The PDK used here is ASAP7 with modified .lib files: the timing, capacitance and power values were changed, while the .lef, .gds and wire RC files are unchanged. All results below are for the modified .lib, and differ from what the original PDK gives.

File: config.mk
export PLATFORM = asap7
export DESIGN_NAME = clause_bin_loader_flat
export DESIGN_NICKNAME = d
export VERILOG_FILES = /design/src/rtl/sat_pkg.sv /design/src/rtl/clause_bin_loader_if.sv /design/src/rtl/lit_sanitize.sv /design/src/rtl/clause_bin_loader.sv /design/src/flat_wrapper.sv
export SDC_FILE = /design/constraint.sdc
export NUM_CORES = 1
export LEC_CHECK = 0
export BC_NLDM_LIB_FILES = /design/modified/asap7sc7p5t_AO_RVT_FF_nldm_211120.lib /design/modified/asap7sc7p5t_INVBUF_RVT_FF_nldm_220122.lib /design/modified/asap7sc7p5t_OA_RVT_FF_nldm_211120.lib /design/modified/asap7sc7p5t_SIMPLE_RVT_FF_nldm_211120.lib /design/modified/asap7sc7p5t_SEQ_RVT_FF_nldm_220123.lib
export BUFFER_PORTS_ARGS = -buffer_cell BUFx2_ASAP7_75t_R
export CAP_MARGIN = 25
export CORE_ASPECT_RATIO = 1.4
export CORE_MARGIN = 2
export CORE_UTILIZATION = 35
export CORNER = BC
export CTS_CLUSTER_SIZE = 40
export DETAILED_ROUTE_END_ITERATION = 8
export GPL_ROUTABILITY_DRIVEN = 0
export PLACE_DENSITY = 0.69
export SETUP_SLACK_MARGIN = 10.0
export SLEW_MARGIN = 15
export SYNTH_ARGS = -nofsm -noshare
export SYNTH_HDL_FRONTEND = slang
export SYNTH_SLANG_ARGS = --single-unit
File: constraint.sdc
# times in ps, capacitances in fF
create_clock -name clk -period 360 [get_ports clk]
set_input_delay 72 -clock clk [delete_from_list [all_inputs] [get_ports clk]]
set_output_delay 72 -clock clk [all_outputs]
set_load 0.5 [all_outputs]
File: src/rtl/sat_pkg.sv
// Shared types for the clause-bin loader: FSM states and 2-bit literal codes.
// The literal cleaning rule lives here so that every user applies the same one.
package sat_pkg;

  typedef enum logic [2:0] {
    IDLE       = 3'd0,
    LOAD       = 3'd1,
    LOAD_FLUSH = 3'd2,
    STORE      = 3'd3,
    DONE       = 3'd4
  } state_t;

  localparam logic [1:0] LIT_NONE = 2'b00;
  localparam logic [1:0] LIT_NEG  = 2'b01;
  localparam logic [1:0] LIT_POS  = 2'b10;
  localparam logic [1:0] LIT_BAD  = 2'b11;

  // An illegal code is turned into "absent" so that it never reaches the array.
  function automatic logic [1:0] clean_lit(input logic [1:0] code);
    return (code == LIT_BAD) ? LIT_NONE : code;
  endfunction

endpackage

File: src/rtl/clause_bin_loader_if.sv
// Bin memory port of the clause-bin loader: one read strobe with 1-cycle latency
// and one write strobe, sharing a single address bus.
interface clause_bin_loader_if #(
  parameter int NUM_LITS = 8,
  parameter int ADDR_W   = 10
);

  logic                  mem_rd_o;
  logic [ADDR_W-1:0]     mem_addr_o;
  logic [NUM_LITS*2-1:0] mem_rdata_i;
  logic                  mem_wr_o;
  logic [NUM_LITS*2-1:0] mem_wdata_o;

  modport master (
    output mem_rd_o,
    output mem_addr_o,
    output mem_wr_o,
    output mem_wdata_o,
    input  mem_rdata_i
  );

  modport slave (
    input  mem_rd_o,
    input  mem_addr_o,
    input  mem_wr_o,
    input  mem_wdata_o,
    output mem_rdata_i
  );

endinterface

File: src/rtl/lit_sanitize.sv
// Combinational cleaner for one clause word: illegal literal fields become
// "absent", and a flag reports whether any were found.
module lit_sanitize
  import sat_pkg::*;
#(
  parameter int NUM_LITS = 8
) (
  input  logic [NUM_LITS*2-1:0] raw,
  output logic [NUM_LITS*2-1:0] clean,
  output logic                  bad
);

  logic [NUM_LITS-1:0] bad_vec;

  for (genvar gi = 0; gi < NUM_LITS; gi++) begin : g_lit
    assign clean[gi*2 +: 2] = clean_lit(raw[gi*2 +: 2]);
    assign bad_vec[gi]      = (raw[gi*2 +: 2] == LIT_BAD);
  end

  assign bad = |bad_vec;

endmodule

File: src/rtl/clause_bin_loader.sv
// Copies a bin of clause rows between the bin memory and the clause engine array,
// one row per cycle, in either direction.
module clause_bin_loader
  import sat_pkg::*;
#(
  parameter int NUM_LITS    = 8,
  parameter int NUM_CLAUSES = 8,
  parameter int ADDR_W      = 10
) (
  input  logic                              clk,
  input  logic                              rst,
  input  logic                              start_load_i,
  input  logic                              start_store_i,
  input  logic [ADDR_W-1:0]                 base_addr_i,
  clause_bin_loader_if.master               mem,
  output logic [NUM_CLAUSES-1:0]            wr_o,
  output logic [NUM_LITS*2-1:0]             lit_o,
  input  logic [NUM_CLAUSES*NUM_LITS*2-1:0] lits_i,
  output logic                              busy_o,
  output logic                              done_o,
  output logic                              err_o
);

  localparam int W     = NUM_LITS * 2;
  localparam int IDX_W = (NUM_CLAUSES > 1) ? $clog2(NUM_CLAUSES) : 1;
  localparam logic [IDX_W-1:0] LAST_IDX = IDX_W'(NUM_CLAUSES - 1);

  state_t            state_reg, state_next;
  logic [IDX_W-1:0]  idx_reg, idx_next;
  logic [ADDR_W-1:0] base_reg, base_next;
  logic              wr_pend_reg, wr_pend_next;
  logic [IDX_W-1:0]  wr_idx_reg, wr_idx_next;
  logic              err_reg, err_next;

  logic [W-1:0]      rows [NUM_CLAUSES];
  logic [W-1:0]      clean_word;
  logic              clean_bad;

  // Row 0 sits in the most significant slice of the readback bus.
  for (genvar gi = 0; gi < NUM_CLAUSES; gi++) begin : g_row
    assign rows[gi] = lits_i[(NUM_CLAUSES-1-gi)*W +: W];
  end

  lit_sanitize #(
    .NUM_LITS (NUM_LITS)
  ) u_sanitize (
    .raw   (mem.mem_rdata_i),
    .clean (clean_word),
    .bad   (clean_bad)
  );

  always_ff @(posedge clk or negedge rst) begin
    if (!rst) begin
      state_reg   <= IDLE;
      idx_reg     <= '0;
      base_reg    <= '0;
      wr_pend_reg <= 1'b0;
      wr_idx_reg  <= '0;
      err_reg     <= 1'b0;
    end else begin
      state_reg   <= state_next;
      idx_reg     <= idx_next;
      base_reg    <= base_next;
      wr_pend_reg <= wr_pend_next;
      wr_idx_reg  <= wr_idx_next;
      err_reg     <= err_next;
    end
  end

  always_comb begin
    state_next      = state_reg;
    idx_next        = idx_reg;
    base_next       = base_reg;
    wr_pend_next    = 1'b0;
    wr_idx_next     = idx_reg;
    err_next        = err_reg;
    mem.mem_rd_o    = 1'b0;
    mem.mem_wr_o    = 1'b0;
    mem.mem_addr_o  = '0;
    mem.mem_wdata_o = '0;
    busy_o          = 1'b0;
    done_o          = 1'b0;

    // Read data of the previous cycle is being written into the array now.
    if (wr_pend_reg && clean_bad) begin
      err_next = 1'b1;
    end

    unique case (state_reg)
      IDLE: begin
        if (start_load_i) begin
          state_next = LOAD;
          idx_next   = '0;
          base_next  = base_addr_i;
          err_next   = 1'b0;
        end else if (start_store_i) begin
          state_next = STORE;
          idx_next   = '0;
          base_next  = base_addr_i;
        end
      end
      LOAD: begin
        busy_o         = 1'b1;
        mem.mem_rd_o   = 1'b1;
        mem.mem_addr_o = base_reg + ADDR_W'(idx_reg);
        wr_pend_next   = 1'b1;
        wr_idx_next    = idx_reg;
        if (idx_reg == LAST_IDX) begin
          idx_next   = '0;
          state_next = LOAD_FLUSH;
        end else begin
          idx_next = idx_reg + 1'b1;
        end
      end
      LOAD_FLUSH: begin
        busy_o     = 1'b1;
        state_next = DONE;
      end
      STORE: begin
        busy_o          = 1'b1;
        mem.mem_wr_o    = 1'b1;
        mem.mem_addr_o  = base_reg + ADDR_W'(idx_reg);
        mem.mem_wdata_o = rows[idx_reg];
        if (idx_reg == LAST_IDX) begin
          idx_next   = '0;
          state_next = DONE;
        end else begin
          idx_next = idx_reg + 1'b1;
        end
      end
      DONE: begin
        done_o     = 1'b1;
        state_next = IDLE;
      end
      default: begin
        state_next = IDLE;
      end
    endcase
  end

  for (genvar gi = 0; gi < NUM_CLAUSES; gi++) begin : g_wr
    assign wr_o[gi] = wr_pend_reg && (wr_idx_reg == IDX_W'(gi));
  end

  assign lit_o = wr_pend_reg ? clean_word : '0;
  assign err_o = err_reg;

endmodule
File: src/flat_wrapper.sv
// flat-port wrapper written by rule: the top's interface ports become plain ports
module clause_bin_loader_flat import sat_pkg::*;
#(
  parameter int NUM_LITS    = 8,
  parameter int NUM_CLAUSES = 8,
  parameter int ADDR_W      = 10
)
  (clk, rst, start_load_i, start_store_i, base_addr_i, wr_o, lit_o, lits_i, busy_o, done_o, err_o, mem_mem_rd_o, mem_mem_addr_o, mem_mem_wr_o, mem_mem_wdata_o, mem_mem_rdata_i);
  clause_bin_loader_if #(.NUM_LITS(NUM_LITS), .ADDR_W(ADDR_W)) mem_i ();
  input  logic clk;
  input  logic rst;
  input  logic start_load_i;
  input  logic start_store_i;
  input  logic [ADDR_W-1:0] base_addr_i;
  output logic [NUM_CLAUSES-1:0] wr_o;
  output logic [NUM_LITS*2-1:0] lit_o;
  input  logic [NUM_CLAUSES*NUM_LITS*2-1:0] lits_i;
  output logic busy_o;
  output logic done_o;
  output logic err_o;
  output wire logic [$bits(mem_i.mem_rd_o)-1:0] mem_mem_rd_o;
  output wire logic [$bits(mem_i.mem_addr_o)-1:0] mem_mem_addr_o;
  output wire logic [$bits(mem_i.mem_wr_o)-1:0] mem_mem_wr_o;
  output wire logic [$bits(mem_i.mem_wdata_o)-1:0] mem_mem_wdata_o;
  input wire logic [$bits(mem_i.mem_rdata_i)-1:0] mem_mem_rdata_i;
  assign mem_mem_rd_o = mem_i.mem_rd_o;
  assign mem_mem_addr_o = mem_i.mem_addr_o;
  assign mem_mem_wr_o = mem_i.mem_wr_o;
  assign mem_mem_wdata_o = mem_i.mem_wdata_o;
  assign mem_i.mem_rdata_i = mem_mem_rdata_i;
  clause_bin_loader #(.NUM_LITS(NUM_LITS), .NUM_CLAUSES(NUM_CLAUSES), .ADDR_W(ADDR_W)) u_core (.clk(clk), .rst(rst), .start_load_i(start_load_i), .start_store_i(start_store_i), .base_addr_i(base_addr_i), .mem(mem_i), .wr_o(wr_o), .lit_o(lit_o), .lits_i(lits_i), .busy_o(busy_o), .done_o(done_o), .err_o(err_o));
endmodule
File: asap7_excerpts/config.mk
# From asap7/config.mk (excerpt)
# A value set with ?= is a default, which the design's own settings replace.
export DONT_USE_CELLS          = *x1p*_ASAP7* *xp*_ASAP7*
export DONT_USE_CELLS          += SDF* ICG*
export IO_PLACER_H             ?= M4
export IO_PLACER_V             ?= M5
export PLACE_DENSITY ?= 0.60
export MIN_ROUTING_LAYER       ?= M2
export MIN_CLK_ROUTING_LAYER   ?= M4
export MAX_ROUTING_LAYER       ?= M7
File: asap7_excerpts/tech.lef
# From asap7/lef/asap7_tech_1x_201209.lef (excerpt)
LAYER M1
  TYPE ROUTING ;
  DIRECTION VERTICAL ;
  PITCH 0.036 ;
  WIDTH 0.018 ;
END M1
LAYER M2
  TYPE ROUTING ;
  DIRECTION HORIZONTAL ;
  WIDTH 0.018 ;
  PITCH 0.045 0.036 ;
END M2
LAYER M3
  TYPE ROUTING ;
  DIRECTION VERTICAL ;
  PITCH 0.036 ;
  WIDTH 0.018 ;
END M3
LAYER M4
  TYPE ROUTING ;
  DIRECTION HORIZONTAL ;
  PITCH 0.048 ;
  WIDTH 0.024 ;
END M4
LAYER M5
  TYPE ROUTING ;
  DIRECTION VERTICAL ;
  PITCH 0.048 ;
  WIDTH 0.024 ;
END M5
LAYER M6
  TYPE ROUTING ;
  DIRECTION HORIZONTAL ;
  PITCH 0.064 ;
  WIDTH 0.032 ;
END M6
LAYER M7
  TYPE ROUTING ;
  DIRECTION VERTICAL ;
  PITCH 0.064 ;
  WIDTH 0.032 ;
  TYPE ROUTING ;
  DIRECTION VERTICAL ;
END M7
# From asap7/lef/asap7sc7p5t_28_R_1x_220121a.lef (excerpt)
SITE asap7sc7p5t
  CLASS CORE ;
  SIZE 0.054 BY 0.270 ;
END asap7sc7p5t
File: asap7_excerpts/setRC.tcl
# From asap7/setRC.tcl (excerpt)
# kohm/um and fF/um, for estimates until the routed wires are extracted.
set_layer_rc -layer M2 -resistance 4.62311E-02 -capacitance 1.84542E-01
set_layer_rc -layer M3 -resistance 3.63251E-02 -capacitance 1.53955E-01
set_layer_rc -layer M4 -resistance 2.03083E-02 -capacitance 1.89434E-01
set_layer_rc -layer M5 -resistance 1.93005E-02 -capacitance 1.71593E-01
set_layer_rc -layer M6 -resistance 1.18619E-02 -capacitance 1.76146E-01
set_layer_rc -layer M7 -resistance 1.25311E-02 -capacitance 1.47030E-01
set_wire_rc -signal -resistance 3.23151E-02 -capacitance 1.73323E-01
set_wire_rc -clock -resistance 5.13971E-02 -capacitance 1.44549E-01
File: asap7_excerpts/modified/cells.lib
/* modified .lib (not the original values) */
/* An excerpt, not the whole library; the values are the modified ones that the flow read. It holds,
   for a selection of cell families, the type with the most instances after synthesis (run 1). Some
   cells of the worst setup path after layout (run 1) are included. Delay tables are given for some
   arcs of that path, cut to the rows and columns near its slews and loads. Where several tables fit
   an arc's edges, the slowest sets its delay; tables that set no delay on this path are left out.
   Further tables are examples, with their first few index points only. Units and nominal
   conditions, the same in each file, are given once. Everything else is left out. */
/* /design/modified/asap7sc7p5t_AO_RVT_FF_nldm_211120.lib (modified) */
library (asap7sc7p5t_AO_RVT_FF_nldm_211120) {
  delay_model : table_lookup;
  capacitive_load_unit (1,ff);
  leakage_power_unit : "1pW";
  time_unit : "1ps";
  voltage_unit : "1V";
  nom_voltage : 0.77;
  lu_table_template (delay_template_7x7_x1) {
    variable_1 : input_net_transition;
    variable_2 : total_output_net_capacitance;
  }
  cell (AO21x1_ASAP7_75t_R) {
    area : 0.08748;
    leakage_power () {
      value : 115.641;
    }
    pin (Y) {
      direction : output;
      function : "(A1 * A2) + (B)";
      timing () {
        related_pin : "A1";
        timing_sense : positive_unate;
        timing_type : combinational;
        cell_rise (delay_template_7x7_x1) {
          index_1 ("5, 10");
          index_2 ("0.72, 1.44");
          values ( \
            "9.47523, 11.2232", \
            "10.1499, 11.9007" \
          );
        }
      }
    }
    pin (A1) {
      direction : input;
      capacitance : 0.74401;
    }
    pin (A2) {
      direction : input;
      capacitance : 0.761008;
    }
    pin (B) {
      direction : input;
      capacitance : 0.761356;
    }
  }
}
/* /design/modified/asap7sc7p5t_INVBUF_RVT_FF_nldm_220122.lib (modified) */
library (asap7sc7p5t_INVBUF_RVT_FF_nldm_211120) {
  lu_table_template (delay_template_7x7_x1) {
    variable_1 : input_net_transition;
    variable_2 : total_output_net_capacitance;
  }
  cell (BUFx2_ASAP7_75t_R) {
    area : 0.0729;
    pin (Y) {
      direction : output;
      function : "A";
      timing () {
        related_pin : "A";
        timing_sense : positive_unate;
        timing_type : combinational;
        cell_rise (delay_template_7x7_x1) {
          index_1 ("10, 20, 40");
          index_2 ("1.44, 2.88, 5.76");
          values ( \
            "19.1188, 22.1869, 27.6447", \
            "22.7532, 25.8023, 31.2462", \
            "27.6875, 30.8347, 36.2966" \
          );
        }
      }
    }
    pin (A) {
      direction : input;
      capacitance : 0.594353;
    }
  }
  cell (BUFx3_ASAP7_75t_R) {
    area : 0.08748;
    leakage_power () {
      value : 165.691;
    }
    pin (Y) {
      direction : output;
      function : "A";
    }
    pin (A) {
      direction : input;
      capacitance : 0.714318;
    }
  }
  cell (INVx1_ASAP7_75t_R) {
    area : 0.04374;
    leakage_power () {
      value : 66.8632;
    }
    pin (Y) {
      direction : output;
      function : "!A";
      timing () {
        related_pin : "A";
        timing_sense : negative_unate;
        timing_type : combinational;
        cell_rise (delay_template_7x7_x1) {
          index_1 ("5, 10, 20");
          index_2 ("0.72, 1.44, 2.88");
          values ( \
            "7.00136, 9.66353, 14.8765", \
            "8.99378, 11.9305, 17.12", \
            "11.8134, 15.7143, 21.861" \
          );
        }
      }
    }
    pin (A) {
      direction : input;
      capacitance : 0.936691;
    }
  }
}
/* /design/modified/asap7sc7p5t_OA_RVT_FF_nldm_211120.lib (modified) */
library (asap7sc7p5t_OA_RVT_FF_nldm_211120) {
  lu_table_template (delay_template_7x7_x1) {
    variable_1 : input_net_transition;
    variable_2 : total_output_net_capacitance;
  }
  power_lut_template (power_template_7x7_x1) {
    variable_1 : input_transition_time;
    variable_2 : total_output_net_capacitance;
  }
  cell (OA211x2_ASAP7_75t_R) {
    area : 0.11664;
    leakage_power () {
      value : 132.943;
    }
    pin (Y) {
      direction : output;
      function : "(A1 * B * C) + (A2 * B * C)";
      timing () {
        related_pin : "B";
        timing_sense : positive_unate;
        timing_type : combinational;
        when : "(A1 * A2 * C)";
        cell_fall (delay_template_7x7_x1) {
          index_1 ("10, 20, 40");
          index_2 ("1.44, 2.88");
          values ( \
            "26.6114, 29.4295", \
            "29.6766, 32.4987", \
            "36.4975, 39.2879" \
          );
        }
      }
      internal_power () {
        related_pin : "C";
        when : "(!A1 * A2 * B)";
        rise_power (power_template_7x7_x1) {
          index_1 ("5, 10");
          index_2 ("1.44, 2.88, 5.76");
          values ( \
            "0.181403, 0.186145, 0.193444", \
            "0.179721, 0.184303, 0.191665" \
          );
        }
      }
    }
    pin (A1) {
      direction : input;
      capacitance : 0.741397;
    }
    pin (A2) {
      direction : input;
      capacitance : 0.781474;
    }
    pin (B) {
      direction : input;
      capacitance : 0.598713;
    }
    pin (C) {
      direction : input;
      capacitance : 0.612748;
    }
  }
}
/* /design/modified/asap7sc7p5t_SIMPLE_RVT_FF_nldm_211120.lib (modified) */
library (asap7sc7p5t_SIMPLE_RVT_FF_nldm_250407) {
  lu_table_template (delay_template_7x7) {
    variable_1 : input_net_transition;
    variable_2 : total_output_net_capacitance;
  }
  power_lut_template (power_template_7x7) {
    variable_1 : input_transition_time;
    variable_2 : total_output_net_capacitance;
  }
  cell (AND3x1_ASAP7_75t_R) {
    area : 0.08748;
    cell_leakage_power : 65.1271;
    leakage_power () {
      value : 65.1271;
    }
    pin (Y) {
      direction : output;
      function : "(A * B * C)";
    }
    pin (A) {
      direction : input;
      capacitance : 0.659855;
    }
    pin (B) {
      direction : input;
      capacitance : 0.618571;
    }
    pin (C) {
      direction : input;
      capacitance : 0.651871;
    }
  }
  cell (AND3x2_ASAP7_75t_R) {
    area : 0.10206;
    pin (Y) {
      direction : output;
      function : "(A * B * C)";
      timing () {
        related_pin : "C";
        timing_sense : positive_unate;
        timing_type : combinational;
        cell_rise (delay_template_7x7) {
          index_1 ("10, 20");
          index_2 ("1.44, 2.88");
          values ( \
            "26.0834, 29.6255", \
            "27.6293, 31.1732" \
          );
        }
      }
    }
    pin (A) {
      direction : input;
      capacitance : 0.660667;
    }
    pin (B) {
      direction : input;
      capacitance : 0.618458;
    }
    pin (C) {
      direction : input;
      capacitance : 0.651973;
    }
  }
  cell (FAx1_ASAP7_75t_R) {
    area : 0.20412;
    cell_leakage_power : 177.425;
    leakage_power () {
      value : 177.425;
    }
    pin (CON) {
      direction : output;
      function : "(!A * !B) + (!A * !CI) + (!B * !CI)";
      timing () {
        related_pin : "A";
        timing_sense : negative_unate;
        timing_type : combinational;
        cell_rise (delay_template_7x7) {
          index_1 ("5, 10");
          index_2 ("0.72, 1.44, 2.88");
          values ( \
            "12.3606, 15.6869, 22.2664", \
            "13.5524, 16.8898, 23.4889" \
          );
        }
      }
    }
    pin (SN) {
      direction : output;
      function : "(A * B * !CI) + (A * !B * CI) + (!A * B * CI) + (!A * !B * !CI)";
    }
    pin (A) {
      direction : input;
      capacitance : 1.96155;
    }
    pin (B) {
      direction : input;
      capacitance : 2.1523;
    }
    pin (CI) {
      direction : input;
      capacitance : 1.58524;
    }
  }
  cell (NAND2x1_ASAP7_75t_R) {
    area : 0.08748;
    cell_leakage_power : 89.818;
    leakage_power () {
      value : 89.818;
    }
    pin (Y) {
      direction : output;
      function : "(!A) + (!B)";
      timing () {
        related_pin : "A";
        timing_sense : negative_unate;
        timing_type : combinational;
        cell_fall (delay_template_7x7) {
          index_1 ("20, 40, 80");
          index_2 ("1.44, 2.88, 5.76");
          values ( \
            "9.07463, 12.2995, 18.0627", \
            "10.8217, 14.7082, 21.2871", \
            "12.603, 17.7513, 25.8639" \
          );
        }
      }
      internal_power () {
        related_pin : "B";
        rise_power (power_template_7x7) {
          index_1 ("5, 10, 20");
          index_2 ("0.72, 1.44, 2.88");
          values ( \
            "0.150215, 0.164234, 0.177061", \
            "0.137005, 0.149168, 0.163315", \
            "0.132335, 0.139611, 0.149373" \
          );
        }
      }
    }
    pin (A) {
      direction : input;
      capacitance : 1.19767;
    }
    pin (B) {
      direction : input;
      capacitance : 1.19941;
    }
  }
  cell (NOR2x1_ASAP7_75t_R) {
    area : 0.08748;
    cell_leakage_power : 71.5617;
    leakage_power () {
      value : 71.5617;
    }
    pin (Y) {
      direction : output;
      function : "(!A * !B)";
      timing () {
        related_pin : "A";
        timing_sense : negative_unate;
        timing_type : combinational;
        cell_rise (delay_template_7x7) {
          index_1 ("5, 10");
          index_2 ("0.72, 1.44");
          values ( \
            "6.10934, 7.81028", \
            "7.20671, 8.96194" \
          );
        }
      }
    }
    pin (A) {
      direction : input;
      capacitance : 1.34001;
    }
    pin (B) {
      direction : input;
      capacitance : 1.35815;
    }
  }
  cell (OR3x1_ASAP7_75t_R) {
    area : 0.08748;
    cell_leakage_power : 71.3506;
    leakage_power () {
      value : 71.3506;
    }
    pin (Y) {
      direction : output;
      function : "(A) + (B) + (C)";
      timing () {
        related_pin : "A";
        timing_sense : positive_unate;
        timing_type : combinational;
        cell_rise (delay_template_7x7) {
          index_1 ("5, 10, 20");
          index_2 ("0.72, 1.44, 2.88");
          values ( \
            "8.38785, 10.1355, 13.4113", \
            "9.56945, 11.3193, 14.6014", \
            "11.1834, 12.9585, 16.2855" \
          );
        }
      }
    }
    pin (A) {
      direction : input;
      capacitance : 0.601399;
    }
    pin (B) {
      direction : input;
      capacitance : 0.564132;
    }
    pin (C) {
      direction : input;
      capacitance : 0.594567;
    }
  }
  cell (TIEHIx1_ASAP7_75t_R) {
    area : 0.04374;
    cell_leakage_power : 0.838901;
    leakage_power () {
      value : 0.838901;
    }
    pin (H) {
      direction : output;
      function : "1";
    }
  }
  cell (XNOR2x2_ASAP7_75t_R) {
    area : 0.16038;
    cell_leakage_power : 152.821;
    leakage_power () {
      value : 152.821;
    }
    pin (Y) {
      direction : output;
      function : "(A * B) + (!A * !B)";
      timing () {
        related_pin : "A";
        timing_sense : non_unate;
        timing_type : combinational;
        cell_rise (delay_template_7x7) {
          index_1 ("5, 10, 20");
          index_2 ("1.44, 2.88, 5.76");
          values ( \
            "25.5044, 28.2933, 33.3004", \
            "26.9256, 29.7211, 34.7231", \
            "29.4129, 32.2048, 37.2198" \
          );
        }
      }
    }
    pin (A) {
      direction : input;
      capacitance : 1.39609;
    }
    pin (B) {
      direction : input;
      capacitance : 1.3085;
    }
  }
}
/* /design/modified/asap7sc7p5t_SEQ_RVT_FF_nldm_220123.lib (modified) */
library (asap7sc7p5t_SEQ_RVT_FF_nldm_220123) {
  lu_table_template (delay_template_7x7) {
    variable_1 : input_net_transition;
    variable_2 : total_output_net_capacitance;
  }
  power_lut_template (passive_power_template_7x1) {
    variable_1 : input_transition_time;
  }
  cell (DFFASRHQNx1_ASAP7_75t_R) {
    area : 0.37908;
    leakage_power () {
      value : 276.473;
    }
    pin (QN) {
      direction : output;
      function : "IQN";
      timing () {
        related_pin : "CLK";
        timing_sense : non_unate;
        timing_type : rising_edge;
        cell_rise (delay_template_7x7) {
          index_1 ("20, 40");
          index_2 ("1.44, 2.88, 5.76");
          values ( \
            "56.3336, 63.6818, 75.8773", \
            "61.2812, 68.6314, 80.8261" \
          );
        }
      }
    }
    pin (CLK) {
      direction : input;
      capacitance : 0.664161;
      internal_power () {
        when : "(!D * !RESETN * !SETN * !QN)";
        rise_power (passive_power_template_7x1) {
          index_1 ("5, 10, 20");
          values ( \
            "0.291015, 0.286804, 0.282726" \
          );
        }
      }
    }
    pin (D) {
      direction : input;
      capacitance : 0.822926;
    }
    pin (RESETN) {
      direction : input;
      capacitance : 1.05984;
    }
    pin (SETN) {
      direction : input;
      capacitance : 1.53709;
    }
    ff (IQN,IQNN) {
      clear : "!SETN";
      clocked_on : "CLK";
      next_state : "!D";
      preset : "!RESETN";
    }
  }
}
Results with the modified .lib:
# The excerpt's cells in the synthesized netlist (run 1)
# cell n total_area_um2
set synth_cells_by_type {}
lappend synth_cells_by_type {INVx1 92 4.024}
lappend synth_cells_by_type {OA211x2 70 8.165}
lappend synth_cells_by_type {NAND2x1 64 5.599}
lappend synth_cells_by_type {AND3x1 37 3.237}
lappend synth_cells_by_type {DFFASRHQNx1 21 7.961}
lappend synth_cells_by_type {AO21x1 13 1.137}
lappend synth_cells_by_type {BUFx3 13 1.137}
lappend synth_cells_by_type {NOR2x1 12 1.050}
lappend synth_cells_by_type {AND3x2 10 1.021}
lappend synth_cells_by_type {BUFx2 10 0.729}
lappend synth_cells_by_type {OR3x1 5 0.437}
lappend synth_cells_by_type {XNOR2x2 2 0.321}
lappend synth_cells_by_type {FAx1 1 0.204}
lappend synth_cells_by_type {TIEHIx1 1 0.044}
lappend synth_cells_by_type {{types not in the excerpt (20)} 85 10.512}
lappend synth_cells_by_type {{all cells} 436 45.577}

# Slew, load and delay along the final worst setup path (run 1)
# Loads are pin plus wire capacitance. Wire resistance can move a delay away from a plain table lookup.
dict set report layout_launch {
  path_type {register to output}
  launch_clock_arrival_ps 55.2
}
# cell pins edges input_wire_delay_ps input_transition_ps output_load_fF cell_delay_ps
set layout_arcs {}
lappend layout_arcs {DFFASRHQNx1 {CLK to QN} {rise to rise} 0.0 26.9 1.49 58.3}
lappend layout_arcs {BUFx6f {A to Y} {rise to rise} 0.1 23.5 14.91 28.1}
lappend layout_arcs {BUFx12f {A to Y} {rise to rise} 3.4 28.3 39.04 29.9}
lappend layout_arcs {NAND2x1 {A to Y} {rise to fall} 11.3 51.5 2.04 13.0}
lappend layout_arcs {OA211x2 {B to Y} {fall to fall} 0.4 17.1 1.76 29.4}
lappend layout_arcs {OAI21x1 {A1 to Y} {fall to rise} 0.1 11.9 0.97 10.1}
lappend layout_arcs {AND3x2 {C to Y} {rise to rise} 0.1 14.5 1.09 25.9}
lappend layout_arcs {BUFx2 {A to Y} {rise to rise} 0.2 12.5 0.97 19.0}
dict set report layout_capture {
  t_arrival_ps 284.3
  required_ps 288.0
  slack_ps 3.7
}

Results with the modified .lib:
==> results.toml, run 1 <==
[status]
status = "finished, final reports clean"

[global_routing]
grt_pass1_wl_um = 2510
grt_pass1_vias = 4516
grt_max_degree = 36
grt_usage = 0.0844
grt_remaining_overflow = 0

[floorplanning]
io_pins = 213
die_x_um = 13.6
initial_core_util = 0.360
core_area_um2 = 126
row_count = 49
die_area_um2 = 239
die_h_um = 17.5

[setup_path]
crit_family = "buffers and inverters"
cpPeakStageDelay_ps = 58
crit_required_ps = 288
crit_fanout = 35
path_cells = "BUFx6f > BUFx12f > NAND2x1 > OA211x2 > OAI21x1 > AND3x2 > BUFx2"
crit_type = "flop to output port"
path_buf_inv = 3
start_kind = "flop"
worstPathArrival_ps = 284
cp-end-kind = "output port"
cp_slowest_cell = "DFFASRHQNx1"

[placement]
dp_hpwl_um = 1520
io_buffers = 212
placed_cells_incl_taps = 743

[sta]
max_slew_margin = 0.645
report.final.hold_viol_count = 0
report.final.slew_viol_count = 0
worst_pin_slew_ps = 113
period_minus_slack_ps = 356
fin_setup_tns_ps = 0
rsz0062_at_grt = "yes"
timing.final.crit_share = 0.990
fmax_mhz = 2810
setup_viol = 0
finClkSkew_ps = 3.13

[power_and_ir_drop]
p_per_area_mw_per_mm2 = 19500
peakVddDrop_v = 0.00704
leakage_nw = 47.1
p_total_mw = 1.25

[cts]
clock_latency_ps = 55
htreeDepth = 1
cts_hold_buf = 0
cts_tree = "done"
cts_buffers = 3
clk_path_buf_depth = 2
root_buffer = "BUFx4"
path_clk_slew_ps = 27
clock-sinks = 21

[hold_path]
hp-class = "primary input to flop"

[route]
ant_nets = 0
wl_per_cell_um = 2.35
totalWireLength_um = 1780
vias = 4805
drt_iter0_markers = 137
drt-vias-per-instance = 6.33
firstDrtPassIters = 4
drc = 0

[yosys]
synth_area_leaders = "OA211x2 18%, DFFASRHQNx1 17%, NAND2x1 12%, OAI21x1 10%, INVx1 8.8%"
yosysTopAreaCell = "OA211x2"
synth_cell_types = 34
ys_ff_latch = 21
syn_area_um2 = 45.6
ys_seq_area_frac = 0.175
syn_avg_cell_area_um2 = 0.105
yosysWarnings = 1
synth_cells = 436
yosysTopAreaCellShare = 0.179

[layout]
fillers = 713
diodes = 0
layout_commonest_cell = "BUFx2"
largest_reg_flops = 10
mostFrequentLayoutCells = "211 x BUFx2, 92 x INVx1, 70 x OA211x2, 64 x NAND2x1, 39 x OAI21x1"
area_growth_pct = 41.3
num-nets-final = 821
drive_gt1_frac = 0.520
finalNonFillerCells = 759
final_util = 0.509

[run]
cap_violations = 0
-- through the flow --
step | setup slack [ps] | area, µm² | hold slack [ps]
after floorplan | 75.2 | 46.5 | 47.5
after global placement | 48.9 | 62.2 | 49.2
after detailed placement | 48.5 | 62.2 | 49.9
after CTS | 7.58 | 63.8 | 22.1
after global routing | 0.362 | 64.4 | 21.3
final | 3.69 | 64.4 | 22.5
-- final cells by class --
cell class / instances / area, µm² / share of cell area
Clock inverter: 1 / 0.0583 / 0.000906
Multi-Input combinational cell: 284 / 29.3 / 0.456
Clock buffer: 3 / 0.306 / 0.00475
Sequential cell: 21 / 7.96 / 0.124
Tap cell: 98 / 2.86 / 0.0444
Timing Repair Buffer: 237 / 18.8 / 0.292
Inverter: 94 / 4.16 / 0.0645
Tie cell: 21 / 0.919 / 0.0143
-- kinds of logic (layout without fill, tap and decap cells) --
group,after synthesis,in the layout,share of synthesized area
AO/OA/AOI/OAI,134,134,0.339
buffers and inverters,130,335,0.181
adder cells (fa/ha/maj),1,1,0.00448
AND/OR/NAND/NOR,145,145,0.286
other,1,21,0.000960
flip-flops,21,21,0.175
XOR/XNOR,4,4,0.0141
-- cells in the mapped netlist, drive strengths merged --
cell,instances
OR2,3
AND4,2
DFFASRHQN,21
INV,94
OR4,2
TIEHI,1
OA21,4
OAI21,39
NOR2,12
AND2,7
XOR2,2
OA22,1
OAI22,1
XNOR2,2
OR5,2
AOI22,1
OA31,1
BUF,36
NOR3,1
AO221,2
NAND2,64
FA,1
AO22,2
AND3,47
OR3,5
OA211,70
AO21,13
-- worst paths after layout --
kind | end | slack [ps] | from | cells after the start
min in group asynchronous | u_core.base_reg[6] | 28 | rst | 1
min | u_core.err_o | 23 | start_load_i | 2
max | mem_mem_wdata_o[9] | 4 | u_core.idx_reg[1] | 7
max reg2reg | u_core.idx_reg[1] | 118 | u_core.state_reg[2] | 5
max in group asynchronous | u_core.wr_pend_reg | 308 | rst | 1
min reg2reg | u_core.err_o | 51 | u_core.err_o | 1
-- worst register-to-register path: cells and delay by family (launching register included) --
kind	cells	stage delay, ps
compound gates	3	101
buf+inv	1	30
flops	1	58
simple gates	1	40
-- power breakdown --
group	leakage, nW	switching (mW)	internal, mW
Sequential	3.51	0.0666	0.128
Clock	0.357	0.0340	0.0114
Combinational	43.2	0.625	0.388
Total	47.1	0.726	0.527
-- layer usage --
layer / vias up / track usage / wire length (µm)
M6: 0 / 0 / 0
M3: 412 / 0.162 / 795
M2: 2412 / 0.134 / 479
M1: 1884 / - / -
M4: 93 / 0.0821 / 375
M7: - / 0 / 0
M5: 4 / 0.0389 / 133
-- what timing repair did --
item	4_1_cts	5_1_grt
gates cloned	0	3
setup buffers	8	1
pin swaps	4	8
endpoints found under the setup margin	19	17
gates resized for setup	9	8
Power figures use the tool's default switching activity.
==> run 2, diff against run 1 <==
--- a/config.mk
+++ b/config.mk
@@ -16,6 +16,7 @@
 export DETAILED_ROUTE_END_ITERATION = 8
 export GPL_ROUTABILITY_DRIVEN = 0
 export PLACE_DENSITY = 0.69
+export RECOVER_POWER = 100
 export SETUP_SLACK_MARGIN = 10.0
 export SLEW_MARGIN = 15
 export SYNTH_ARGS = -nofsm -noshare
Results with the modified .lib:
==> results.toml, run 2 (synthesis results as in run 1) <==
[cts]
clk_path_buf_depth = 2
cts_buffers = 3
clock-sinks = 21
clock_latency_ps = 55
htreeDepth = 1
cts_tree = "done"
root_buffer = "BUFx4"
path_clk_slew_ps = 27

[hold_path]
holdCritStartpoint = "start_load_i"
hp-class = "primary input to flop"
holdPathStages = 2
worstHoldEndpoint = "u_core.err_o"

[global_routing]
grt_pass1_vias = 4516
grt_usage = 0.0844
grt_remaining_overflow = 0
grt_max_degree = 36
grt_pass1_wl_um = 2510

[layout]
area_growth_pct = 40.9
fillers = 721
fin_area_um2 = 64.2
final_util = 0.508
drive_gt1_frac = 0.519
largest_reg_flops = 10
mostFrequentLayoutCells = "219 x BUFx2, 92 x INVx1, 70 x OA211x2, 64 x NAND2x1, 39 x OAI21x1"
num-nets-final = 821
diodes = 0
layout_commonest_cell = "BUFx2"

[sta]
worst_pin_slew_ps = 114
finClkSkew_ps = 3.05
report.final.hold_viol_count = 0
fmax_mhz = 2800
fin_setup_tns_ps = 0
rsz0062_at_grt = "yes"
report.final.slew_viol_count = 0
max_slew_margin = 0.645
timing.final.crit_share = 0.990
period_minus_slack_ps = 357
setup_viol = 0

[power_and_ir_drop]
leakage_nw = 46.6
p_per_area_mw_per_mm2 = 19400
peakVddDrop_v = 0.00688

[floorplanning]
die_x_um = 13.6
core_area_um2 = 126
io_pins = 213
die_area_um2 = 239
initial_core_util = 0.360
row_count = 49
die_h_um = 17.5

[placement]
post_dp_cell_area_um2 = 62.2
dp_hpwl_um = 1520
io_buffers = 212

[setup_path]
path_cells = "BUFx6f > BUFx12f > NAND2x1 > OA211x2 > OAI21x1 > AND3x2 > BUFx2"
r2r_setup_slack_ps = 106
crit_type = "flop to output port"
path_buf_inv = 3
cp-end-kind = "output port"
worstPathArrival_ps = 285
worstReg2RegStart = "u_core.state_reg[2]"
cp_slowest_cell = "DFFASRHQNx1"
crit_family = "buffers and inverters"
cpPeakStageDelay_ps = 58
reg2reg_depth = 5
crit_fanout = 35
crit_required_ps = 288
start_kind = "flop"
r2r-end = "u_core.idx_reg[1]"

[route]
firstDrtPassIters = 4
drt_iter0_markers = 122
drt-vias-per-instance = 6.33
vias = 4802
drc = 0
wl_per_cell_um = 2.35
ant_nets = 0
totalWireLength_um = 1790

[status]
status = "finished, final reports clean"

[run]
cap_violations = 0
## run 2: area by class of cell
type                            instances  area [µm²]  area share
Clock buffer                            3       0.306     0.00477
Timing Repair Buffer                  237        18.6       0.290
Tap cell                               98        2.86      0.0445
Inverter                               94        4.16      0.0647
Clock inverter                          1      0.0583    0.000908
Sequential cell                        21        7.96       0.124
Tie cell                               21       0.919      0.0143
Multi-Input combinational cell        284        29.3       0.457
## run 2: layer usage
layer	vias to the layer above	track usage	wire (µm)
M1	1884	-	-
M2	2409	0.134	481
M3	410	0.162	794
M4	95	0.0821	373
M5	4	0.0389	136
M6	0	0	0
M7	-	0	0
## run 2: power by group
part | switching, mW | internal, mW
sequential | 0.0665 | 0.128
combinational | 0.624 | 0.382
clock | 0.0342 | 0.0114
total | 0.724 | 0.522
## run 2: worst register-to-register path, stage delays in order, from the launching register on
cell	delay [ps]
DFFASRHQNx1	58
BUFx2	36
AND3x1	45
OA21x2	58
OA21x2	30
OA21x2	15
## run 2: repair_timing
item / CTS / global route
cloned: 0 / 3
pin swaps: 4 / 8
hold endpoints to repair: 0 / 0
setup buffers: 8 / 1
hold buffers: 0 / 0
gates resized for setup: 9 / 8
setup endpoints to repair: 19 / 17
## run 2: worst max-delay path by stage
stage	startpoint	to	cells after the start
after floorplan	u_core.idx_reg[0]	mem_mem_addr_o[2]	6
after global placement	u_core.idx_reg[1]	mem_mem_wdata_o[8]	6
after detailed placement	u_core.idx_reg[1]	mem_mem_wdata_o[9]	6
after CTS	u_core.idx_reg[0]	mem_mem_addr_o[2]	7
after global routing	u_core.idx_reg[0]	mem_mem_addr_o[2]	7
final	u_core.idx_reg[1]	mem_mem_wdata_o[9]	7
## run 2: metrics by stage
stage / instances / hold WS (ps) / setup WS, ps / power [mW]
floorplan: 456 / 47.5 / 75.2 / 1.02
global placement: 743 / 49.2 / 48.9 / 1.15
detailed placement: 743 / 49.9 / 48.5 / 1.16
CTS: 755 / 22.1 / 7.58 / 1.24
global route: 759 / 21.3 / 0.569 / 1.30
finish: 759 / 22.3 / 3.45 / 1.25
==> run 3, diff against run 2 <==
--- a/config.mk
+++ b/config.mk
@@ -15,7 +15,7 @@
 export CTS_CLUSTER_SIZE = 40
 export DETAILED_ROUTE_END_ITERATION = 8
 export GPL_ROUTABILITY_DRIVEN = 0
-export PLACE_DENSITY = 0.69
+export PLACE_DENSITY = 0.65
 export RECOVER_POWER = 100
 export SETUP_SLACK_MARGIN = 10.0
 export SLEW_MARGIN = 15
Results with the modified .lib:
==> results.toml, run 3 (synthesis results as in run 1) <==
[status]
status = "finished, final reports clean"

[sta]
rsz0062_at_grt = "yes"
setup_ws_ps = 5.17
fin_setup_tns_ps = 0
max_slew_margin = 0.629
finClkSkew_ps = 3.58
worst_pin_slew_ps = 119
report.final.hold_viol_count = 0
fmax_mhz = 2820
period_minus_slack_ps = 355
report.final.slew_viol_count = 0
setup_viol = 0
timing.final.crit_share = 0.986

[route]
ant_nets = 0
drt-vias-per-instance = 6.29
vias = 4817
wl_per_cell_um = 2.31
totalWireLength_um = 1770
drt_iter0_markers = 74
drc = 0
firstDrtPassIters = 4

[setup_path]
crit_fanout = 22
crit_required_ps = 288
worstPathArrival_ps = 283
start_kind = "flop"
crit_type = "flop to output port"
cp-end-kind = "output port"

[power_and_ir_drop]
pwr-share-seq = 0.153
cellInternalPower_uw = 547
p_clk_frac = 0.035
p_per_area_mw_per_mm2 = 19600
p_sw_uw = 732
peakVddDrop_v = 0.00653
swShare = 0.572
leakage_nw = 47.8
p_comb_frac = 0.812

[floorplanning]
initial_core_util = 0.360
core_area_um2 = 126
row_count = 49
die_h_um = 17.5
io_pins = 213
die_x_um = 13.6
die_area_um2 = 239

[layout]
area_growth_pct = 43.0
largest_reg_flops = 10
diodes = 0
drive_gt1_frac = 0.527
num-nets-final = 828
layout_commonest_cell = "BUFx2"
mostFrequentLayoutCells = "210 x BUFx2, 91 x INVx1, 70 x OA211x2, 64 x NAND2x1, 39 x OAI21x1"

[cts]
clock_latency_ps = 55
root_buffer = "BUFx4"
clk_path_buf_depth = 2
cts_tree = "done"
clock-sinks = 21
cts_buffers = 3
path_clk_slew_ps = 28
htreeDepth = 1
cts_hold_buf = 0

[placement]
io_buffers = 212
dp_hpwl_um = 1480
dpl_worst_slack_ps = 50.0

[global_routing]
grt_max_degree = 43
grt_usage = 0.0834
grt_pass1_wl_um = 2490
grt_pass1_vias = 4596
grt_remaining_overflow = 0

[hold_path]
hp-class = "primary input to flop"

[run]
cap_violations = 0
## run 3: changes by cell type in the layout (fill, tap and decap cells not counted), moves of 2 or more
| cell | before | now |
|---|---|---|
| BUFx3 | 5 | 19 |
| BUFx6f | 4 | 8 |
| BUFx2 | 219 | 210 |
| BUFx4 | 5 | 3 |
## run 3: metal layers
metal / vias up / routed length [µm] / global-route usage
M1: 1899 / - / -
M2: 2421 / 484 / 0.128
M3: 396 / 767 / 0.158
M4: 101 / 352 / 0.0802
M5: 0 / 167 / 0.0482
M6: 0 / 0 / 0
M7: - / 0 / 0
## run 3: per-stage QoR
stage               hold WS, ps  cell area, µm²  cells  power, mW   util
finish                     22.6            65.2    766       1.28  0.515
global route               21.5            65.2    766       1.34  0.515
CTS                        21.3            63.6    756       1.23  0.503
detailed placement         49.4            62.1    744       1.16  0.491
global placement           49.6            62.1    744       1.15  0.491
floorplan                  47.5            46.5    456       1.02      -
## run 3: timing repair
item,in CTS,in global routing
pin swaps,3,0
resized for setup,10,23
setup endpoints to repair,17,22
cloned,1,6
setup buffers,7,4
## run 3: power by group through the flow
stage / clock (mW) / combinational [mW] / sequential (mW)
finish: 0.0449 / 1.04 / 0.196
global placement: 0 / 0.951 / 0.201
global route: 0.0476 / 1.09 / 0.201
CTS: 0.0461 / 0.993 / 0.196
floorplan: 0 / 0.833 / 0.183
detailed placement: 0 / 0.958 / 0.202
## run 3: final timing paths
check	startpoint	endpoint	slack, ps	cells after the start
setup / recovery	u_core.idx_reg[1]	mem_mem_wdata_o[8]	5	7
hold / removal	start_load_i	u_core.err_o	23	2
setup reg to reg	u_core.idx_reg[2]	u_core.state_reg[1]	103	6
hold reg to reg	u_core.err_o	u_core.err_o	50	1
max in group asynchronous	rst	u_core.base_reg[9]	306	1
min in group asynchronous	rst	u_core.base_reg[6]	30	1
## run 3: final cells by class
type	instances	area, µm²
flip-flops and latches	21	7.96
tie cells	21	0.919
well taps	98	2.86
clock inverters	1	0.0583
multi-input cells	284	29.4
fillers	769	61.3
inverters	94	4.18
clock buffers	3	0.306
repair buffers	244	19.5
## run 3: worst max-delay path, stage by stage (launching register included)
cell and delay (ps):
DFFASRHQNx1 64, BUFx6f 30, BUFx12f 28, NAND2x1 12, OA211x2 29, OAI21x1 10, AND3x2 26, BUFx2 18
